### src/rtl/icache_refill_if.sv
// Bundle of signals between the refill controller and the IF stage, cache SRAM and memory bus.
// The slave modport is the controller's view; the master modport is the environment's view.
interface icache_refill_if #(
  parameter int BLOCK_ADDR_BITS = 28,
  parameter int BLOCK_BITS      = 128,
  parameter int BUS_BITS        = 32
);
  localparam int OFS = $clog2(BLOCK_BITS / 8);

  logic                           fetch_ren;
  logic [BLOCK_ADDR_BITS-1:0]     fetch_baddr;
  logic                           cache_hit;
  logic                           cache_ren;
  logic                           cache_wen;
  logic [BLOCK_ADDR_BITS-1:0]     cache_baddr;
  logic [BLOCK_BITS-1:0]          cache_wdata;
  logic                           stall;
  logic                           mem_req;
  logic [BLOCK_ADDR_BITS+OFS-1:0] mem_addr;
  logic                           mem_gnt;
  logic                           mem_rvalid;
  logic [BUS_BITS-1:0]            mem_rdata;
  logic [31:0]                    miss_cnt;

  modport slave (
    input  fetch_ren, fetch_baddr, cache_hit, mem_gnt, mem_rvalid, mem_rdata,
    output cache_ren, cache_wen, cache_baddr, cache_wdata, stall, mem_req, mem_addr, miss_cnt
  );

  modport master (
    output fetch_ren, fetch_baddr, cache_hit, mem_gnt, mem_rvalid, mem_rdata,
    input  cache_ren, cache_wen, cache_baddr, cache_wdata, stall, mem_req, mem_addr, miss_cnt
  );
endinterface

### src/rtl/icache_refill_ctrl.sv
// I-cache miss/refill engine: detects a fetch miss, reads the block from memory beat by beat,
// and writes the assembled block into the cache SRAM with a single write pulse.
module icache_refill_ctrl #(
  parameter int BLOCK_ADDR_BITS = 28,
  parameter int BLOCK_BITS      = 128,
  parameter int BUS_BITS        = 32
) (
  input  logic          i_clk,
  input  logic          i_rst_n,
  icache_refill_if.slave bus
);
  localparam int BEATS = BLOCK_BITS / BUS_BITS;
  localparam int OFS   = $clog2(BLOCK_BITS / 8);
  localparam int CNT_W = (BEATS > 1) ? $clog2(BEATS) : 1;

  typedef enum logic [1:0] {S_IDLE, S_REQ, S_FILL, S_WRITE} state_t;

  state_t                     r_state;
  state_t                     w_state_next;
  logic [BLOCK_ADDR_BITS-1:0] r_miss_addr;
  logic [CNT_W-1:0]           r_beat_cnt;
  logic [BLOCK_BITS-1:0]      r_buf;
  logic [31:0]                r_miss_cnt;
  logic                       w_miss;
  logic                       w_last_beat;

  assign w_miss      = bus.fetch_ren && !bus.cache_hit;
  assign w_last_beat = (r_beat_cnt == CNT_W'(BEATS - 1));

  always_ff @(posedge i_clk or negedge i_rst_n) begin
    if (!i_rst_n) r_state <= S_IDLE;
    else          r_state <= w_state_next;
  end

  always_comb begin
    w_state_next = r_state;
    case (r_state)
      S_IDLE:  if (w_miss)                         w_state_next = S_REQ;
      S_REQ:   if (bus.mem_gnt)                    w_state_next = S_FILL;
      S_FILL:  if (bus.mem_rvalid && w_last_beat)  w_state_next = S_WRITE;
      S_WRITE:                                     w_state_next = S_IDLE;
      default:                                     w_state_next = S_IDLE;
    endcase
  end

  // Read enable is only ever driven in IDLE, so it can never collide with the write pulse.
  always_comb begin
    bus.cache_ren   = 1'b0;
    bus.cache_wen   = 1'b0;
    bus.cache_baddr = r_miss_addr;
    bus.mem_req     = 1'b0;
    case (r_state)
      S_IDLE: begin
        bus.cache_ren   = bus.fetch_ren;
        bus.cache_baddr = bus.fetch_baddr;
      end
      S_REQ:   bus.mem_req   = 1'b1;
      S_WRITE: bus.cache_wen = 1'b1;
      default: ;
    endcase
    bus.stall = (r_state != S_IDLE) || w_miss;
  end

  always_ff @(posedge i_clk or negedge i_rst_n) begin
    if (!i_rst_n) begin
      r_miss_addr <= '0;
      r_beat_cnt  <= '0;
      r_buf       <= '0;
      r_miss_cnt  <= '0;
    end else begin
      case (r_state)
        S_IDLE: if (w_miss) r_miss_addr <= bus.fetch_baddr;
        S_REQ:  if (bus.mem_gnt) r_beat_cnt <= '0;
        S_FILL: begin
          if (bus.mem_rvalid) begin
            r_buf[r_beat_cnt*BUS_BITS +: BUS_BITS] <= bus.mem_rdata;
            r_beat_cnt <= w_last_beat ? '0 : r_beat_cnt + 1'b1;
          end
        end
        S_WRITE: if (r_miss_cnt != 32'hFFFF_FFFF) r_miss_cnt <= r_miss_cnt + 32'd1;
        default: ;
      endcase
    end
  end

  assign bus.mem_addr    = {r_miss_addr, {OFS{1'b0}}};
  assign bus.cache_wdata = r_buf;
  assign bus.miss_cnt    = r_miss_cnt;
endmodule

### src/flat_wrapper.sv
// flat-port wrapper written by rule: the top's interface ports become plain ports
module icache_refill_ctrl_flat 
#(
  parameter int BLOCK_ADDR_BITS = 28,
  parameter int BLOCK_BITS      = 128,
  parameter int BUS_BITS        = 32
)
  (i_clk, i_rst_n, bus_fetch_ren, bus_fetch_baddr, bus_cache_hit, bus_mem_gnt, bus_mem_rvalid, bus_mem_rdata, bus_cache_ren, bus_cache_wen, bus_cache_baddr, bus_cache_wdata, bus_stall, bus_mem_req, bus_mem_addr, bus_miss_cnt);
  icache_refill_if #(.BLOCK_ADDR_BITS(BLOCK_ADDR_BITS), .BLOCK_BITS(BLOCK_BITS), .BUS_BITS(BUS_BITS)) bus_i ();
  input  logic i_clk;
  input  logic i_rst_n;
  input wire logic [$bits(bus_i.fetch_ren)-1:0] bus_fetch_ren;
  input wire logic [$bits(bus_i.fetch_baddr)-1:0] bus_fetch_baddr;
  input wire logic [$bits(bus_i.cache_hit)-1:0] bus_cache_hit;
  input wire logic [$bits(bus_i.mem_gnt)-1:0] bus_mem_gnt;
  input wire logic [$bits(bus_i.mem_rvalid)-1:0] bus_mem_rvalid;
  input wire logic [$bits(bus_i.mem_rdata)-1:0] bus_mem_rdata;
  output wire logic [$bits(bus_i.cache_ren)-1:0] bus_cache_ren;
  output wire logic [$bits(bus_i.cache_wen)-1:0] bus_cache_wen;
  output wire logic [$bits(bus_i.cache_baddr)-1:0] bus_cache_baddr;
  output wire logic [$bits(bus_i.cache_wdata)-1:0] bus_cache_wdata;
  output wire logic [$bits(bus_i.stall)-1:0] bus_stall;
  output wire logic [$bits(bus_i.mem_req)-1:0] bus_mem_req;
  output wire logic [$bits(bus_i.mem_addr)-1:0] bus_mem_addr;
  output wire logic [$bits(bus_i.miss_cnt)-1:0] bus_miss_cnt;
  assign bus_i.fetch_ren = bus_fetch_ren;
  assign bus_i.fetch_baddr = bus_fetch_baddr;
  assign bus_i.cache_hit = bus_cache_hit;
  assign bus_i.mem_gnt = bus_mem_gnt;
  assign bus_i.mem_rvalid = bus_mem_rvalid;
  assign bus_i.mem_rdata = bus_mem_rdata;
  assign bus_cache_ren = bus_i.cache_ren;
  assign bus_cache_wen = bus_i.cache_wen;
  assign bus_cache_baddr = bus_i.cache_baddr;
  assign bus_cache_wdata = bus_i.cache_wdata;
  assign bus_stall = bus_i.stall;
  assign bus_mem_req = bus_i.mem_req;
  assign bus_mem_addr = bus_i.mem_addr;
  assign bus_miss_cnt = bus_i.miss_cnt;
  icache_refill_ctrl #(.BLOCK_ADDR_BITS(BLOCK_ADDR_BITS), .BLOCK_BITS(BLOCK_BITS), .BUS_BITS(BUS_BITS)) u_core (.i_clk(i_clk), .i_rst_n(i_rst_n), .bus(bus_i));
endmodule
### config.mk
export PLATFORM = asap7
export DESIGN_NAME = icache_refill_ctrl_flat
export DESIGN_NICKNAME = d
export VERILOG_FILES = /design/src/rtl/icache_refill_if.sv /design/src/rtl/icache_refill_ctrl.sv /design/src/flat_wrapper.sv
export SDC_FILE = /design/constraint.sdc
export NUM_CORES = 1
export LEC_CHECK = 0
export ABC_AREA = 1
export BUFFER_PORTS_ARGS = -buffer_cell BUFx2_ASAP7_75t_R
export CAP_MARGIN = 10
export CORE_MARGIN = 2
export CORE_UTILIZATION = 40
export CORNER = BC
export DETAILED_ROUTE_END_ITERATION = 12
export PLACE_DENSITY_LB_ADDON = 0.3
export REMOVE_ABC_BUFFERS = 1
export SYNTH_ARGS = -nofsm -noshare
export SYNTH_HDL_FRONTEND = slang
export SYNTH_SLANG_ARGS = --single-unit
### constraint.sdc
# times in ps, capacitances in fF
create_clock -name i_clk -period 270 [get_ports i_clk]
set_input_delay 40.5 -clock i_clk [delete_from_list [all_inputs] [get_ports i_clk]]
set_output_delay 40.5 -clock i_clk [all_outputs]
set_load 5 [all_outputs]
Yosys cells after proc, flatten, opt, wreduce, memory -nomap -nowiden:

Index checks and enable logic that the tools add are counted.

* bits of input ports: 66
* register bits after elaboration: 192
* word-level logic and storage cells: 44
* output and inout port bits: 224

* equal/unequal tests: 9
* multiplexer cells: 13
* add/sub/neg operators: 3
* reductions and logical operators: 12
* shifts and indexed selects: 2

Operators with widths (number)
* bitwise mux 128 bit: 1
* variable shift 32 x 34 -> 128 bit (first input constant): 1
* indexed part select 32 x 34 -> 128 bit: 1
* negator 7 -> 34 bit: 1
* adder 32 x 1 -> 32 bit (second input constant): 1
* inequality test 32 bit (second input constant): 1
* two-way mux 28 bit: 1
* two-way mux 2 bit: 6
* one-hot mux 2 bit (4 select lines): 1
* equality test 2 bit (second input constant): 3
* AND reduction 2 bit: 3
* AND reduction 3 bit: 2
* inequality test 2 x 1 -> 1 bit (second input constant): 2
* inequality test 2 bit (second input constant): 2
* one-hot mux 2 bit (2 select lines): 1
* nonzero test 2 bit: 2
* two-way mux 1 bit: 3
* adder 2 x 1 -> 2 bit (second input constant): 1
* equality test 2 x 1 -> 1 bit (second input constant): 1
* logical AND 1 bit: 2
* logical NOT 2 bit: 1
* logical NOT 1 bit: 1
* logical OR 1 bit: 1

Depth between registers and ports, before layout:

Gate-level depths: netlist of run 1.

* word-level depth: 4
* gate-level depth with buffers: 9

Worst setup path after synthesis of run 1:

No wires, ideal clock.

* path type: reg-to-reg
* start: register u_core.r_miss_cnt[15] (netlist: u_core.bus.miss_cnt[15])
* end: register u_core.r_miss_cnt[13] (netlist: u_core.bus.miss_cnt[13])
* path buffers: 0
* arrival: 189.9 ps
* setup time: 14.7 ps
* slack: 65.4 ps
* data required time: 255.3 ps
* cell stages (with the launch flop): 9
* cells stage by stage: DFFASRHQNx1 > NOR2x1 > NAND2x1 > NOR2x2 > NAND2x2 > NOR2x2 > INVx3 > NAND2x1 > XOR2x2

* word-level cells in the longest chain between the ends: 2

RTL lines
* start, declared: RTL line icache_refill_ctrl.sv:23 `logic [31:0] r_miss_cnt;`
* start signal, assigned: RTL line icache_refill_ctrl.sv:80 `S_WRITE: if (r_miss_cnt != 32'hFFFF_FFFF) r_miss_cnt <= r_miss_cnt + 32'd1;`
* inequality test 32 bit: RTL line icache_refill_ctrl.sv:80
* AND reduction 2 bit (no source line)

No other way between the ends.
A chain may end at the register's enable or synchronous reset.

Worst setup path in the final report of run 1:

* start: register u_core.r_state[1]
* end: register u_core.r_buf[70] (netlist: u_core.bus.cache_wdata[70])

* word-level cells in the longest chain between the ends: 2

RTL lines
* start, declared: RTL line icache_refill_ctrl.sv:18 `state_t r_state;`
* start signal, assigned: RTL line icache_refill_ctrl.sv:32 `else r_state <= w_state_next;`
* equality test 2 bit: RTL line icache_refill_ctrl.sv:71 `case (r_state)`
* AND reduction 2 bit (no source line)
* end signal, assigned by index: RTL line icache_refill_ctrl.sv:76 `r_buf[r_beat_cnt*BUS_BITS +: BUS_BITS] <= bus.mem_rdata;`
* end, declared: RTL line icache_refill_ctrl.sv:22 `logic [BLOCK_BITS-1:0] r_buf;`

No other way between the ends.

==> results of run 1 <==
[stage by stage]
step | total power, mW | cell area, µm² | setup TNS, ps
6_report | 6.12 | 189 | -50.2
5_1_grt | 6.33 | 189 | 0
4_1_cts | 6.15 | 188 | 0
3_5_place_dp | 5.21 | 176 | 0
3_3_place_gp | 5.20 | 176 | 0
2_1_floorplan | 4.28 | 148 | -13150
[cell usage after synthesis (2+ instances only)]
library cell	n
NOR2x1	89
DFFASRHQNx1	192
AOI21x1	8
NOR2x2	7
AND2x2	41
NOR3x1	4
AO21x1	123
AND3x1	62
BUFx2	37
NAND3x1	3
INVx1	207
XOR2x2	18
NAND2x1	134
NAND2x2	7
OAI21x1	31
BUFx12f	2
BUFx6f	5
OA21x2	66
AND4x1	2
OR3x1	5
BUFx3	9
[what timing repair did]
| action | 4_1_cts | 5_1_grt |
|---|---|---|
| pin swaps | 0 | 1 |
| endpoints found under the hold margin | 203 | 11 |
| hold buffers | 78 | 6 |
| endpoints found under the setup margin | 23 | 23 |
| setup buffers | 1 | 1 |
| gates resized for setup | 2 | 3 |
[layout make-up]
| cell class | instances | share of cell area (%) |
|---|---|---|
| clock buffer | 19 | 2.00 |
| clock inverter | 13 | 1.55 |
| inverter | 208 | 4.83 |
| multi-input combinational | 602 | 30.5 |
| sequential | 192 | 38.5 |
| tap | 138 | 2.13 |
| tie | 196 | 4.54 |
| timing repair buffer | 399 | 15.9 |
[cells by family (layout without fill, tap and decap cells)]
kind of cell,Yosys count,count (layout),synth area share [%]
flops,192,192,50.4
xor+xnor,19,19,2.11
compound gates,229,229,15.4
buf+inv,261,639,9.61
other cells,2,196,0.0606
simple gates,354,354,22.4
[routing by layer]
| metal | vias to the layer above | global-route usage, % | share of wire [%] |
|---|---|---|---|
| M1 | 4149 | - | - |
| M2 | 6116 | 17.8 | 35 |
| M3 | 745 | 18.1 | 49 |
| M4 | 195 | 3.77 | 10 |
| M5 | 0 | 2.91 | 5.0 |
| M6 | 0 | 0 | 0 |
| M7 | - | 0 | 0 |
[state kept, by name (all words and copies together), names as in the netlist]
name                    flops
u_core.r_state              2
u_core.bus.cache_wdata    128
u_core.r_miss_addr         28
u_core.r_beat_cnt           2
u_core.bus.miss_cnt        32
[critical path, stage by stage, from the launching register on]
cell	delay, ps
DFFASRHQNx1	54
BUFx3	22
NOR2x1	11
NAND2x1	13
OR3x2	26
BUFx6f	18
NAND2x1	32
OA21x2	20
[worst paths after layout]
path	depth (start not counted)	startpoint	endpoint	slack (ps)
setup / recovery	7	u_core.r_state[1]	u_core.bus.cache_wdata[70]	-8
hold / removal	3	bus_mem_rdata[27]	u_core.bus.cache_wdata[123]	3
setup reg to reg	7	u_core.r_state[1]	u_core.bus.cache_wdata[70]	-8
hold reg to reg	1	u_core.bus.miss_cnt[31]	u_core.bus.miss_cnt[31]	43
max in group asynchronous	4	i_rst_n	u_core.r_miss_addr[21]	158
min in group asynchronous	3	i_rst_n	u_core.bus.cache_wdata[46]	8
[power by group]
part | internal (mW) | switching (mW) | total [mW]
Clock | 0.438 | 0.468 | 0.906
Sequential | 1.64 | 0.281 | 1.92
Combinational | 1.35 | 1.95 | 3.30
Total | 3.43 | 2.69 | 6.12
==> reports/qor.csv, run 1 <==
metric;value;unit
critPathLaunchType;register;
viasPerCell;6.34;
area_growth;31.0;%
drive_gt1_share;35.4;%
dp_cells;1649;
path_clk_slew;17;ps
fin_cells;1767;
clock_skew;4.47;ps
fillers;1868;
wl_m2;1.35;mm
final-seq-area;72.8;µm²
clock_latency;65;ps
clock_path_buffers;2;
worst_pin_slew;220;ps
grt_pass1_wl;5.91;mm
wl_per_cell;2.17;µm
overflow;0;
pre_cts_slack;38.5;ps
clock-sinks;192;
antenna_cells;0;
final_util;53.7;%
multi_input_area;57.7;µm²
drt_wl_total;3.84;mm
finalSetupViolCount;9;
syn_inst;1057;
cp.arrival;328;ps
hold_path.class;in2reg;
ant_nets;0;
failed_checks;setup timing;
synth_seq_area_share;50.4;%
synthTopCellsByArea;DFFASRHQNx1 50%, NAND2x1 8.1%, AO21x1 7.5%;
synth_top_area_cell;DFFASRHQNx1;
die_w;23.0;µm
power_density;32400;nW/µm²
nNetsFinal;1682;
slew_headroom;31.1;%
vias;11200;
std_cell_rows;69;
yosysUniqueCellTypes;26;
drtIter0Drc;228;
synth_ff_type;DFFASRHQNx1;
fin_crit;278;ps
yosysWarnings;1;
leakage;92.5;nW
syn_area;144;µm²
worst_hold_slack;2.57;ps
gp_congestion;0.577;
numPortBuffers;285;
ios;290;
grt.total_usage;8.71;%
critPathKind;reg2reg;
hold_violations;0;
cap_violations;0;
die_area;529;µm²
firstDrtPassIters;4;
outcome;complete, but fails checks;
htree_levels;4;
cts_root_buf;BUFx4;
m3_length;1.90;mm
period_share;103;%
synth_top_area_share;50.4;%
end_kind;register;
core;352;µm²
cts_tree;built;
grt_pass1_vias;10500;
layout_setup_ws;-7.79;ps
numCtsBuffers;17;
slew_violations;0;
async_flop_share;100;%
dp_hpwl;2.90;mm
synth_seq_cells;192;
grt_setup_unrepaired;false;
path_max_fanout;64;
drc;0;
initial_core_util;41.0;%
final_common_cell;BUFx2;
syn_area_per_cell;0.136;µm²
final_cell_mix;368 x BUFx2, 207 x INVx1, 192 x DFFASRHQNx1, 192 x TIEHIx1, 134 x NAND2x1;
dr_wl_m4;400;µm
fp.dieH;23.0;µm
worstPathRequired;320;ps
peakVddDrop;7.11;mV
max_freq;3600;MHz
grt_max_degree;65;
Power figures use the tool's default switching activity.
==> inputs of run 2 (changes only) <==
--- a/config.mk
+++ b/config.mk
@@ -8,10 +8,10 @@
 export ABC_AREA = 1
 export BUFFER_PORTS_ARGS = -buffer_cell BUFx2_ASAP7_75t_R
 export CAP_MARGIN = 10
-export CORE_MARGIN = 2
 export CORE_UTILIZATION = 40
 export CORNER = BC
 export DETAILED_ROUTE_END_ITERATION = 12
+export GPL_TIMING_DRIVEN = 0
 export PLACE_DENSITY_LB_ADDON = 0.3
 export REMOVE_ABC_BUFFERS = 1
 export SYNTH_ARGS = -nofsm -noshare
==> run 2 against run 1 <==
  * The flow now finishes without violations
  * Cell count up 0.51%
  * Largest cell class unchanged
  * Global-route usage up 0.78 points
  * Setup slack better by 13 ps
==> reports/qor.csv, run 2 (synthesized netlist as in run 1, its figures left out) <==
metric;value;unit;change
path_buf_inv;2;;unchanged
critPathKind;reg2out;;
final_cell_mix;389 x BUFx2, 205 x INVx1, 192 x DFFASRHQNx1, 192 x TIEHIx1, 134 x NAND2x1;;
largest_reg_flops;128;;unchanged
viasPerCell;6.24;;-1.6%
fp.dieH;21.0;µm;-8.7%
vias;11100;;-1.1%
gp_congestion;0.556;;-3.7%
slowest_delay;55;ps;about the same
worstPathRequired;230;ps;-91 ps
antenna_cells;0;;unchanged
die_area;441;µm²;-17%
final_common_cell;BUFx2;;
clock_skew;4.97;ps;+0.499 ps
ant_nets;0;;unchanged
power_density;32000;nW/µm²;-1.3%
cts_root_buf;BUFx4;;
leakage;95.1;nW;+2.8%
worst-r2r-setup-slack;12;ps;+20 ps
nNetsFinal;1689;;+0.42%
std_cell_rows;70;;+1.4%
period_share;97.9;%;-4.9 points
worst_pin_slew;166;ps;-54.6 ps
htree_levels;4;;unchanged
drc;0;;unchanged
r2r-end;u_core.bus.cache_wdata[32];;
cts_tree;built;;
clock_latency;66;ps;about the same
wl_per_cell;1.94;µm;-11%
grt_setup_unrepaired;false;;
endpoint;bus_cache_baddr[4];;
clock-sinks;192;;unchanged
reg2reg_depth;6;;-1
end_kind;primary output;;
dp_hpwl;2.39;mm;-17%
cp_slowest_cell;DFFASRHQNx1;;
area_growth;31.9;%;
drt_wl_total;3.44;mm;-10%
hold_path_startpoint;bus_mem_rdata[18];;
path_clk_slew;14;ps;-3 ps
clock_path_buffers;2;;unchanged
grt.total_usage;9.49;%;+0.78 points
critPathLaunchType;register;;
grt_max_degree;72;;+11%
firstDrtPassIters;4;;unchanged
drtIter0Drc;214;;-6.1%
cap_violations;0;;unchanged
cp.depth;4;;-3
totalPowerFinal;6.09;mW;-0.57%
die_w;21.0;µm;-8.7%
slew_violations;0;;unchanged
reg2reg_from;u_core.r_state[0];;
numCtsBuffers;17;;unchanged
core;358;µm²;+1.7%
path_cells;AND2x2 > INVx3 > AO21x1 > BUFx2;;
overflow;0;;unchanged
fin_area;190;µm²;+0.73%
peakVddDrop;7.61;mV;+7.0%
hold_path.class;in2reg;;
ios;290;;unchanged
initial_core_util;40.3;%;-0.70 points
max_freq;3780;MHz;+5.1%
drive_gt1_share;35.9;%;+0.46 points
worst_path_dominant_cell_family;flip-flops;;
worst_hold_slack;4.77;ps;+2.20 ps
fin_crit;264;ps;-13.4 ps
numPortBuffers;285;;unchanged
hold_violations;0;;unchanged
grt_pass1_vias;10500;;-0.0095%
path_max_fanout;30;;-53%
worstSetupStartpoint;u_core.r_state[0];;
outcome;complete, no violations;;
slew_headroom;48.2;%;+17 points
grt_pass1_wl;5.34;mm;-9.6%
finalSetupViolCount;0;;-9
cp.arrival;224;ps;-104 ps
placed_cell_area;175;µm²;-0.17%
-- run 2: power breakdown --
group	total (mW)	internal [mW]	switching, mW
sequential	1.92	1.64	0.275
combinational	3.31	1.37	1.93
clock	0.865	0.410	0.455
total	6.09	3.43	2.66
-- run 2: stage by stage --
| step | utilization [%] | TNS, ps | worst slack (ps) | std cells |
|---|---|---|---|---|
| after floorplan | - | -13150 | -111 | 1198 |
| after global routing | 53.1 | 0 | 0.450 | 1776 |
| final | 53.1 | 0 | 5.57 | 1776 |
| after CTS | 52.9 | 0 | 2.59 | 1766 |
| after detailed placement | 49.0 | -12621 | -188 | 1631 |
| after global placement | 48.3 | -27911 | -188 | 1623 |
-- run 2: what timing repair did --
item                                    4_1_cts  5_1_grt
endpoints found under the setup margin      212       73
hold buffers                                 95       10
endpoints found under the hold margin       186       18
setup buffers                                 8        0
pin swaps                                     0        0
resized for setup                             5        7
-- run 2: worst min path at each step --
stage	to	slack [ps]	cells past startpoint
after floorplan	u_core.bus.cache_wdata[0]	24	0
after detailed placement	u_core.bus.miss_cnt[31]	42	1
after global placement	u_core.bus.miss_cnt[31]	42	1
after CTS	u_core.bus.cache_wdata[45]	0.02	3
after global routing	u_core.bus.cache_wdata[114]	0.3	3
final	u_core.bus.cache_wdata[114]	5	3
-- run 2: area by class of cell --
class                      count  area (µm²)
fill                        1888         168
sequential                   192        72.8
multi-input combinational    602        57.8
timing repair buffer         406        31.8
inverter                     208        9.20
tie                          196        8.57
tap                          140        4.08
clock buffer                  18        3.54
clock inverter                14        2.52
-- run 2: tightest hold or removal path, cell delays in order --
cell    delay, ps
BUFx2          11
BUFx2          15
AO21x1         15
-- run 2: routing by layer --
metal	vias to the layer above	routed length, µm	GRT usage [%]
M1	4163	-	-
M2	6030	1230	20.3
M3	686	1700	19.6
M4	199	329	3.50
M5	2	180	3.19
M6	0	0	0
M7	-	0	0
==> inputs of run 3 (changes only) <==
--- a/config.mk
+++ b/config.mk
@@ -11,7 +11,6 @@
 export CORE_UTILIZATION = 40
 export CORNER = BC
 export DETAILED_ROUTE_END_ITERATION = 12
-export GPL_TIMING_DRIVEN = 0
 export PLACE_DENSITY_LB_ADDON = 0.3
 export REMOVE_ABC_BUFFERS = 1
 export SYNTH_ARGS = -nofsm -noshare
==> run 3 against run 2 <==
  * Fmax up 2.7%
  * Sequential share of layout area increased by 0.053 points
  * Combinational power up 1%
  * First-iteration DRC count down 5.6%
  * Die area stayed put
  * Clock-buffer cell count grew 4
  * Register-to-register slack improved by 7 ps
  * Global-route usage grew 0.079 points
  * Sequential power about the same
  * Flip-flop and latch count unchanged
  * Hold slack got worse by 1.2 ps
  * Critical path type unchanged
  * Largest power group unchanged
==> reports/qor.csv, run 3 (synthesized netlist as in run 1, its figures left out) <==
metric;value;unit;change
outcome;complete, no violations;;
leakage;94.3;nW;-0.80%
clock-sinks;192;;unchanged
hold_depth;3;;unchanged
die_w;21.0;µm;unchanged
wl_per_cell;1.95;µm;+0.59%
overflow;0;;unchanged
numPortBuffers;285;;unchanged
final_cell_mix;366 x BUFx2, 206 x INVx1, 192 x DFFASRHQNx1, 192 x TIEHIx1, 134 x NAND2x1;;
ant_nets;0;;unchanged
power_density;32400;nW/µm²;+1.2%
power.net_switching;2.65;mW;-0.56%
nNetsFinal;1695;;+0.36%
worst_path_dominant_cell_family;buffers and inverters;;
final_util;53.1;%;-0.073 points
path_cells;BUFx10 > AND2x2 > INVx2 > BUFx6f > AO21x1 > BUFx2;;
dr_wl_m4;296;µm;-10%
cts_tree;built;;
reg2reg_depth;9;;+3
path_buf_inv;4;;+2
drt_wl_total;3.47;mm;+0.93%
wl_m2;1.31;mm;+6.5%
firstDrtPassIters;3;;-1
ios;290;;unchanged
area_growth;31.7;%;
m3_length;1.69;mm;-0.53%
grt_setup_unrepaired;false;;
vias;11100;;-0.054%
grt.total_usage;9.57;%;+0.079 points
cp.arrival;217;ps;-7 ps
gp_congestion;0.564;;+1.4%
cp_slowest_cell;DFFASRHQNx1;;
critPathKind;reg2out;;
worst-r2r-setup-slack;19;ps;+7 ps
drive_gt1_share;35.9;%;+0.052 points
internal_power;3.51;mW;+2.3%
fin_crit;257;ps;-6.96 ps
cts_root_buf;BUFx4;;
r2r-end;u_core.bus.cache_wdata[81];;
finalSetupViolCount;0;;unchanged
reg2reg_from;u_core.r_state[1];;
htree_levels;4;;unchanged
placed_cell_area;176;µm²;+0.28%
grt_max_degree;68;;-5.6%
setup_tns;0;ps;unchanged
path_clk_slew;15;ps;about the same
power_frac_comb;54.5;%;+0.2 points
fp.dieH;21.0;µm;unchanged
cap_violations;0;;unchanged
slew_violations;0;;unchanged
hold_violations;0;;unchanged
drc;0;;unchanged
clock_skew;4.30;ps;-0.661 ps
peakVddDrop;7.83;mV;+2.9%
drtIter0Drc;202;;-5.6%
grt_pass1_wl;5.36;mm;+0.39%
numCtsBuffers;17;;unchanged
end_kind;primary output;;
hold_path.class;in2reg;;
std_cell_rows;70;;unchanged
p_clk_share;14.4;%;+0.2 points
initial_core_util;40.3;%;unchanged
antenna_cells;0;;unchanged
worstPathRequired;230;ps;about the same
hold_path_startpoint;bus_mem_rdata[17];;
worst_pin_slew;189;ps;+22.9 ps
largest_reg_flops;128;;unchanged
max_freq;3880;MHz;+2.7%
fillers;1919;;+1.6%
clock_latency;65;ps;about the same
final_common_cell;BUFx2;;
die_area;441;µm²;unchanged
fin_area;190;µm²;-0.14%
viasPerCell;6.21;;-0.39%
slowest_delay;46;ps;-9 ps
dp_hpwl;2.52;mm;+5.3%
min_to;u_core.bus.cache_wdata[49];;
swShare;43.0;%;-0.70 points
path_max_fanout;12;;-60%
core;358;µm²;unchanged
slew_headroom;41.0;%;-7.2 points
clock_path_buffers;2;;unchanged
grt_pass1_vias;10500;;-0.39%
seqPwrFrac;31.2;%;-0.3 points
period_share;95.4;%;-2.6 points
critPathLaunchType;register;;
[run 3: changes by cell type in the layout (fill, tap and decap cells not counted), sizes merged]
cell,before,now
BUF,424,434
CKINVDC,5,4
INV,217,214
[run 3: worst reg2reg max path: cells and delay by family, from the launching register on]
family / cells / stage delay, ps
and+or+nand+nor: 4 / 102
AOI/OAI and AO/OA: 1 / 17
buffers and inverters: 4 / 72
DFF: 1 / 46
[run 3: cell type report]
type | count | area [µm²] | share of cell area, %
inverters | 208 | 9.14 | 4.81
flip-flops and latches | 192 | 72.8 | 38.3
multi-input cells | 602 | 57.6 | 30.3
tie cells | 196 | 8.57 | 4.51
well taps | 140 | 4.08 | 2.15
clock buffers | 22 | 4.10 | 2.16
repair buffers | 412 | 31.8 | 16.8
clock inverters | 10 | 1.95 | 1.03
[run 3: worst max path at each step]
stage                       from                     endpoint  slack [ps]  cells past startpoint
6_report       u_core.r_state[1]          bus_cache_baddr[27]          13                      6
4_1_cts        u_core.r_state[1]           bus_cache_baddr[0]        -0.3                      6
3_3_place_gp   u_core.r_state[1]      u_core.bus.miss_cnt[13]          43                      6
2_1_floorplan  u_core.r_state[0]  u_core.bus.cache_wdata[100]        -111                      7
3_5_place_dp   u_core.r_state[1]      u_core.bus.miss_cnt[13]          40                      6
5_1_grt        u_core.r_state[1]          bus_cache_baddr[27]           2                      6
[run 3: timing repair]
item / in CTS / in global routing
hold endpoints to repair: 173 / 23
setup endpoints to repair: 30 / 29
gates cloned: 2 / 1
hold buffers: 75 / 11
setup buffers: 3 / 8
gates resized for setup: 9 / 13
[run 3: metal layers]
metal	GRT usage, %	share of wire, %
M7	0	0
M5	3.34	5.0
M3	19.4	49
M6	0	0
M4	2.94	8.5
M2	21.3	38
[run 3: power by group through the flow]
stage	clock network (mW)	registers, mW	logic [mW]
floorplan	0	1.95	2.33
finish	0.884	1.92	3.35
global route	0.930	1.94	3.48
CTS	0.899	1.92	3.30
global placement	0	1.94	3.22
detailed placement	0	1.94	3.23
[run 3: metrics by stage]
stage	hold slack (ps)	instances	worst slack, ps	power (mW)
final	3.62	1782	12.5	6.15
after global routing	-0.172	1782	1.94	6.35
after CTS	0.0839	1762	-0.279	6.12
after detailed placement	44.4	1650	40.5	5.17
after global placement	44.2	1650	42.6	5.15
after floorplan	23.6	1198	-111	4.28
